File: config.mk
export PLATFORM = ihp-sg13g2
export DESIGN_NAME = icache_refill_ctrl
export DESIGN_NICKNAME = d
export VERILOG_FILES = /design/src/rtl/icache_refill_ctrl.sv
export SDC_FILE = /design/constraint.sdc
export NUM_CORES = 2
export LEC_CHECK = 0
export ABC_CLOCK_PERIOD_IN_PS = 1700
export BUFFER_PORTS_ARGS = -buffer_cell sg13g2_buf_4
export CAP_MARGIN = 30
export CORE_AREA = 18 18 832 835
export DETAILED_ROUTE_END_ITERATION = 16
export DIE_AREA = 0 0 850 853
export PLACE_DENSITY = 0.59
export SETUP_SLACK_MARGIN = 0.2
export SYNTH_ARGS = -nofsm -noshare
export SYNTH_HDL_FRONTEND = slang
export SYNTH_SLANG_ARGS = --single-unit
File: constraint.sdc
create_clock -name clk -period 1.7 [get_ports clk]
set_clock_uncertainty 0.05 [all_clocks]
set_input_delay 0.255 -clock clk [delete_from_list [all_inputs] [get_ports clk]]
set_output_delay 0.255 -clock clk [all_outputs]
set_load 0.05 [all_outputs]
File: src/rtl/icache_refill_ctrl.sv
// Direct-mapped instruction cache: single-cycle hits, line refill over a request/beat-stream
// memory port, and whole-cache flush for fence.i.
module icache_refill_ctrl #(
   parameter int                    ADDR_WIDTH = 32,
   parameter int                    DATA_WIDTH = 32,
   parameter logic [DATA_WIDTH-1:0] NONE_INST  = '0,
   parameter int                    NUM_LINES  = 16,
   parameter int                    LINE_WORDS = 4
) (
   input  logic                  clk,
   input  logic                  reset,
   input  logic                  req_valid,
   output logic                  req_ready,
   input  logic [ADDR_WIDTH-1:0] req_addr,
   output logic                  resp_valid,
   output logic [DATA_WIDTH-1:0] resp_inst,
   input  logic                  flush,
   output logic                  mem_req_valid,
   input  logic                  mem_req_ready,
   output logic [ADDR_WIDTH-1:0] mem_req_addr,
   input  logic                  mem_resp_valid,
   input  logic [DATA_WIDTH-1:0] mem_resp_data
);
   localparam int OW = $clog2(LINE_WORDS);
   localparam int IW = $clog2(NUM_LINES);
   localparam int TW = ADDR_WIDTH - OW - IW - 2;

   typedef enum logic [2:0] {S_IDLE, S_LOOKUP, S_MISS_REQ, S_REFILL, S_RESP} state_t;

   state_t                r_state, w_state_next;
   logic [ADDR_WIDTH-3:0] r_addr;
   logic [NUM_LINES-1:0]  r_valid, w_valid_next;
   logic [OW-1:0]         r_cnt;
   logic                  r_flushed;
   logic [TW-1:0]         r_tag_mem [NUM_LINES];
   logic [DATA_WIDTH-1:0] r_data_mem [NUM_LINES*LINE_WORDS];
   logic [TW-1:0]         r_rd_tag;
   logic [DATA_WIDTH-1:0] r_rd_data;
   logic [DATA_WIDTH-1:0] r_resp_data;

   logic          w_accept, w_hit, w_beat, w_fill_done;
   logic [IW-1:0] w_idx, w_req_idx;
   logic [OW-1:0] w_off, w_req_off;
   logic [TW-1:0] w_tag;
   logic          w_unused;

   // r_addr holds the word address; byte-offset bits never matter for fetch
   assign w_off     = r_addr[OW-1:0];
   assign w_idx     = r_addr[OW+IW-1:OW];
   assign w_tag     = r_addr[ADDR_WIDTH-3:OW+IW];
   assign w_req_off = req_addr[OW+1:2];
   assign w_req_idx = req_addr[OW+IW+1:OW+2];
   assign w_hit     = r_valid[w_idx] && (r_rd_tag == w_tag);
   assign w_unused  = ^req_addr[1:0];

   always_comb begin
      w_state_next  = r_state;
      req_ready     = 1'b0;
      resp_valid    = 1'b0;
      resp_inst     = NONE_INST;
      mem_req_valid = 1'b0;
      mem_req_addr  = '0;
      w_accept      = 1'b0;
      w_beat        = 1'b0;
      w_fill_done   = 1'b0;
      case (r_state)
         S_IDLE: begin
            req_ready = !flush;
            w_accept  = req_valid && !flush;
            if (w_accept) w_state_next = S_LOOKUP;
         end
         S_LOOKUP: begin
            if (w_hit) begin
               resp_valid   = 1'b1;
               resp_inst    = r_rd_data;
               w_state_next = S_IDLE;
            end else begin
               w_state_next = S_MISS_REQ;
            end
         end
         S_MISS_REQ: begin
            mem_req_valid = 1'b1;
            mem_req_addr  = {r_addr[ADDR_WIDTH-3:OW], {(OW+2){1'b0}}};
            if (mem_req_ready) w_state_next = S_REFILL;
         end
         S_REFILL: begin
            if (mem_resp_valid) begin
               w_beat = 1'b1;
               if (r_cnt == OW'(LINE_WORDS-1)) begin
                  w_fill_done  = 1'b1;
                  w_state_next = S_RESP;
               end
            end
         end
         S_RESP: begin
            resp_valid   = 1'b1;
            resp_inst    = r_resp_data;
            w_state_next = S_IDLE;
         end
         default: w_state_next = S_IDLE;
      endcase
   end

   // Flush wins over a completing refill, including one finishing in the flush cycle
   genvar gi;
   generate
      for (gi = 0; gi < NUM_LINES; gi++) begin : g_valid
         assign w_valid_next[gi] = flush ? 1'b0 :
                                   (w_fill_done && !r_flushed && w_idx == IW'(gi)) ? 1'b1 :
                                   r_valid[gi];
      end
   endgenerate

   always_ff @(posedge clk) begin
      if (reset) begin
         r_state   <= S_IDLE;
         r_valid   <= '0;
         r_cnt     <= '0;
         r_flushed <= 1'b0;
      end else begin
         r_state   <= w_state_next;
         r_valid   <= w_valid_next;
         r_flushed <= (w_state_next == S_IDLE) ? 1'b0 : (r_flushed | flush);
         if (r_state == S_MISS_REQ) r_cnt <= '0;
         else if (w_beat)           r_cnt <= r_cnt + OW'(1);
      end
   end

   always_ff @(posedge clk) begin
      if (w_accept) begin
         r_addr    <= req_addr[ADDR_WIDTH-1:2];
         r_rd_data <= r_data_mem[{w_req_idx, w_req_off}];
         r_rd_tag  <= r_tag_mem[w_req_idx];
      end
      if (w_beat && r_cnt == w_off) r_resp_data <= mem_resp_data;
   end

   always_ff @(posedge clk) begin
      if (w_beat) r_data_mem[{w_idx, r_cnt}] <= mem_resp_data;
   end

   always_ff @(posedge clk) begin
      if (w_fill_done) r_tag_mem[w_idx] <= w_tag;
   end
endmodule
==> impl_metrics.prom <==
# TYPE chip_impl_metric gauge
chip_impl_info{name="outcome",value="complete, but fails checks"} 1
chip_impl_info{name="failed_checks",value="max-fanout violations, negative setup slack"} 1
chip_impl_metric{name="die_height",unit="microns"} 853
chip_impl_metric{name="worstPathRequired",unit="ps"} 1390
chip_impl_metric{name="post-route-cell-area",unit="sq um"} 272500
chip_impl_metric{name="dpl_worst_slack",unit="ps"} -784.4
chip_impl_info{name="critical_path.endpoint_type",value="primary output"} 1
chip_impl_metric{name="n_fill_cell",unit=""} 37380
chip_impl_metric{name="max_freq",unit="MHz"} 368.6
chip_impl_metric{name="placed_area",unit="sq um"} 248900
chip_impl_info{name="worst_setup_path_start_kind",value="register"} 1
chip_impl_info{name="synth_flop_cell",value="sg13g2_dfrbpq_1"} 1
chip_impl_metric{name="headroom_to_the_max_slew_limit",unit=""} 0.7999
chip_impl_metric{name="syn-instance-count",unit=""} 7534
chip_impl_metric{name="drt-vias-per-instance",unit=""} 6.206
chip_impl_metric{name="port_buffers",unit=""} 130
chip_impl_metric{name="synth.cell_area",unit="sq um"} 217600
chip_impl_metric{name="drtIter0Drc",unit=""} 3725
chip_impl_info{name="top_delay_family_on_crit_path",value="simple AND/OR/NAND/NOR gates"} 1
chip_impl_metric{name="hpwl",unit="mm"} 404.5
chip_impl_info{name="path_class",value="register to primary output"} 1
chip_impl_metric{name="r2r.worst_path.cells",unit=""} 10
chip_impl_metric{name="globalRouteTotalUtil",unit=""} 0.09050
chip_impl_info{name="worstSetupEndpoint",value="resp_inst[0]"} 1
chip_impl_metric{name="ctsHtreeMaxLevel",unit=""} 6
chip_impl_metric{name="postLayoutSetupSlackWorst",unit="ps"} -1013
chip_impl_info{name="crit_path_frequent_cell",value="sg13g2_buf_8"} 1
chip_impl_info{name="crit_path_cell_trace",value="xor2_1 > nor4_2 > buf_2 > nand2_2 > nor4_2 > buf_8 > a22oi_1 > buf_8 > inv_4 > buf_8"} 1
chip_impl_metric{name="routability_congestion_estimate_from_global_placement",unit=""} 0.4747
chip_impl_metric{name="area_of_the_multi_input_gates",unit="sq um"} 80130
chip_impl_metric{name="die_w",unit="microns"} 850
chip_impl_metric{name="power_per_cell_area",unit="nW/um^2"} 534.1
chip_impl_metric{name="post_synthesis_sequential_element_count",unit=""} 2572
chip_impl_metric{name="finalSetupViolCount",unit=""} 591
chip_impl_info{name="critical_path.reg2reg.startpoint",value="r_state[2]$_SDFF_PP0_"} 1
chip_impl_metric{name="drt-total-wl",unit="mm"} 528.2
chip_impl_info{name="cpMaxStageDelayCell",value="sg13g2_nor4_2"} 1
chip_impl_metric{name="first_global_vias",unit=""} 77790
chip_impl_metric{name="cts.reportedPaths.clkPinSlew",unit="ps"} 30
chip_impl_metric{name="cts.sink_count",unit=""} 2572
chip_impl_metric{name="seqCellArea",unit="sq um"} 126000
chip_impl_metric{name="leakagePower",unit="nW"} 26490
chip_impl_metric{name="area_delta_synth_final",unit="%"} 25.22
chip_impl_metric{name="peakVddDrop",unit="uV"} 10770
chip_impl_metric{name="routed_wire_length_per_instance",unit="microns"} 45.88
chip_impl_metric{name="layout.cells.non_filler",unit=""} 11510
chip_impl_metric{name="global_route_wire_length_before_repair",unit="mm"} 732.7
chip_impl_metric{name="clk-insertion-delay-late",unit="ps"} 500
chip_impl_metric{name="max_cap_viol_count",unit=""} 0
chip_impl_metric{name="antenna_left",unit=""} 0
chip_impl_info{name="crit_start",value="r_addr[20]$_DFFE_PP_"} 1
chip_impl_metric{name="core",unit="sq um"} 661200
chip_impl_info{name="hold_path_startpoint",value="r_valid[0]$_SDFFE_PP0P_"} 1
chip_impl_info{name="hold_class",value="register to register"} 1
chip_impl_metric{name="fanout_violations",unit=""} 4
chip_impl_metric{name="dpl.cell_count",unit=""} 10980
chip_impl_metric{name="initial_antenna_violation_count",unit=""} 10
chip_impl_metric{name="final_net_count",unit=""} 11550
chip_impl_metric{name="rrSetupSlack",unit="ps"} -120
chip_impl_info{name="rsz0062_at_grt",value="true"} 1
chip_impl_metric{name="crit_path_max_incr_delay",unit="ps"} 390
chip_impl_metric{name="syn_avg_cell_area",unit="sq um"} 28.88
chip_impl_metric{name="route.vias.total",unit=""} 71450
chip_impl_metric{name="timing.critical_path.fanout_max",unit=""} 4
chip_impl_metric{name="grt_start_max_net_pins",unit=""} 17
chip_impl_metric{name="floorplan.tapcells",unit=""} 0
chip_impl_metric{name="num_cts_buffers",unit=""} 391
chip_impl_metric{name="critical_path_cell_count",unit=""} 10
chip_impl_metric{name="hold_viol_final",unit=""} 0
chip_impl_info{name="yosys-top-cells-count",value="sg13g2_mux2_1, sg13g2_dfrbpq_1, sg13g2_mux4_1, sg13g2_buf_1, sg13g2_buf_4"} 1
chip_impl_metric{name="yosysUniqueCellTypes",unit=""} 39
chip_impl_metric{name="clock_path_buffers",unit=""} 4
chip_impl_metric{name="die_area",unit="sq um"} 725100
chip_impl_metric{name="drc_errors",unit=""} 0
chip_impl_metric{name="worst_ep_arrival_time",unit="ps"} 2410
chip_impl_metric{name="synth.top_cell.area_share",unit=""} 0.5791
chip_impl_metric{name="post_route_cells_drive_above_1_share",unit=""} 0.1396
chip_impl_metric{name="setup_tns",unit="ps"} -53260
chip_impl_metric{name="drt_pre_antenna_iters",unit=""} 5
chip_impl_metric{name="worstMarginPinSlew",unit="ps"} 501.8
chip_impl_metric{name="rows",unit=""} 215
chip_impl_metric{name="overflow_left_after_global_routing",unit=""} 0
chip_impl_metric{name="min_period_over_period",unit=""} 1.596
chip_impl_info{name="clockRootBuffer",value="sg13g2_buf_16"} 1
chip_impl_metric{name="synth_sequential_area_ratio",unit=""} 0.5791
chip_impl_info{name="most_area_consuming_cells_after_synthesis",value="sg13g2_dfrbpq_1, sg13g2_mux2_1, sg13g2_mux4_1"} 1
chip_impl_metric{name="final_max_slew_viol_count",unit=""} 0
chip_impl_metric{name="boundaryPins",unit=""} 137
chip_impl_metric{name="start_util",unit=""} 0.3291
chip_impl_metric{name="cp_num_buf_inv",unit=""} 5
chip_impl_info{name="synth_most_common_cell",value="sg13g2_mux2_1"} 1
chip_impl_metric{name="yosys_warnings",unit=""} 1
chip_impl_info{name="r2r-end",value="r_rd_data[29]$_DFFE_PP_"} 1
chip_impl_info{name="clock_tree_from_tritoncts",value="done"} 1
chip_impl_info{name="post-synth-top-area-cell",value="sg13g2_dfrbpq_1"} 1
chip_impl_metric{name="post-route-min-period",unit="ps"} 2713
## report_power, final
group	internal, mW	switching [mW]	total, mW
logic	3.47	3.66	7.13
clock network	35.9	19.0	54.9
registers	83.1	0.393	83.5
total	122	23.0	146
## worst min-delay path, cell delays in order, from the launching register on
cell             delay (ps)
sg13g2_dfrbpq_1         180
sg13g2_a21oi_1           50
sg13g2_nor2_1            30
## layout by cell type, fill, tap and decap left out, types with 6 or more instances in the layout
cell type	count
sg13g2_buf_16	548
sg13g2_a221oi_1	27
sg13g2_mux2_1	2638
sg13g2_nand2_1	90
sg13g2_nor2b_2	7
sg13g2_nor3_2	9
sg13g2_and2_1	50
sg13g2_a21o_1	6
sg13g2_inv_1	18
sg13g2_mux4_1	663
sg13g2_xor2_1	26
sg13g2_buf_8	390
sg13g2_nand4_1	36
sg13g2_or2_1	10
sg13g2_nor2_1	78
sg13g2_buf_1	748
sg13g2_and2_2	13
sg13g2_nor4_2	6
sg13g2_tiehi	2572
sg13g2_dlygate4sd3_1	61
sg13g2_nor2b_1	19
sg13g2_dfrbpq_2	6
sg13g2_nor3_1	12
sg13g2_nand2_2	21
sg13g2_inv_2	31
sg13g2_nand2b_1	27
sg13g2_nand3_1	33
sg13g2_a21oi_1	45
sg13g2_nor2_2	10
sg13g2_dfrbpq_1	2566
sg13g2_o21ai_1	48
sg13g2_buf_2	241
sg13g2_a22oi_1	112
sg13g2_buf_4	316
## metal layers
metal / GRT usage / vias to the layer above / routed length (microns)
Metal2: 0.2091 / 34460 / 270900
Metal1: - / 35930 / -
Metal3: 0.1530 / 1040 / 244400
Metal4: 0.005103 / 19 / 12890
Metal5: 0 / - / 104
## registers in the layout, indices dropped and copies added, names as in the netlist
signal / flops
r_resp_data: 32
r_flushed: 1
r_state: 3
r_rd_data: 32
r_tag_mem: 384
r_valid: 16
r_data_mem: 2048
r_cnt: 2
r_addr: 30
r_rd_tag: 24
## cell families after synthesis
kind of cell | share of synthesized area
multiplexers | 0.3361
flip-flops | 0.5791
buffers and inverters | 0.05371
AO/OA/AOI/OAI | 0.01165
other | 0.00006671
AND/OR/NAND/NOR | 0.01754
XOR/XNOR | 0.001868
## stage by stage
stage	power, mW	util	hold slack (ps)
CTS	145.4	0.4092	106.9
global placement	90.74	0.3764	229.5
finish	145.5	0.4121	241.9
detailed placement	90.84	0.3764	233.6
floorplan	88.56	-	211.3
global route	148.3	0.4121	105.1
## final cells by class
cell class | instances | share of cell area
flip-flops and latches | 2572 | 0.4625
multi-input cells | 4007 | 0.2941
repair buffers | 1883 | 0.1033
clock buffers | 421 | 0.07009
tie cells | 2576 | 0.06861
inverters | 51 | 0.001292
diodes | 3 | 0.00005993
clock inverters | 1 | 0.00003995
## how the worst min path moves through the flow
stage	end	slack [ps]	cells past startpoint
3_5_place_dp	r_valid[0]$_SDFFE_PP0P_	230	2
6_report	r_valid[0]$_SDFFE_PP0P_	240	2
2_1_floorplan	r_valid[0]$_SDFFE_PP0P_	210	2
5_1_grt	r_addr[6]$_DFFE_PP_	110	3
3_3_place_gp	r_valid[15]$_SDFFE_PP0P_	230	2
4_1_cts	r_addr[7]$_DFFE_PP_	110	3
## repair_timing
item                                    in CTS  in global routing
hold buffers                                61                  0
setup buffers                               23                 28
resized for setup                          171                169
endpoints found under the hold margin      496                  0
endpoints found under the setup margin    2591               2630
pin swaps                                   28                 30
Power figures use the tool's default switching activity.
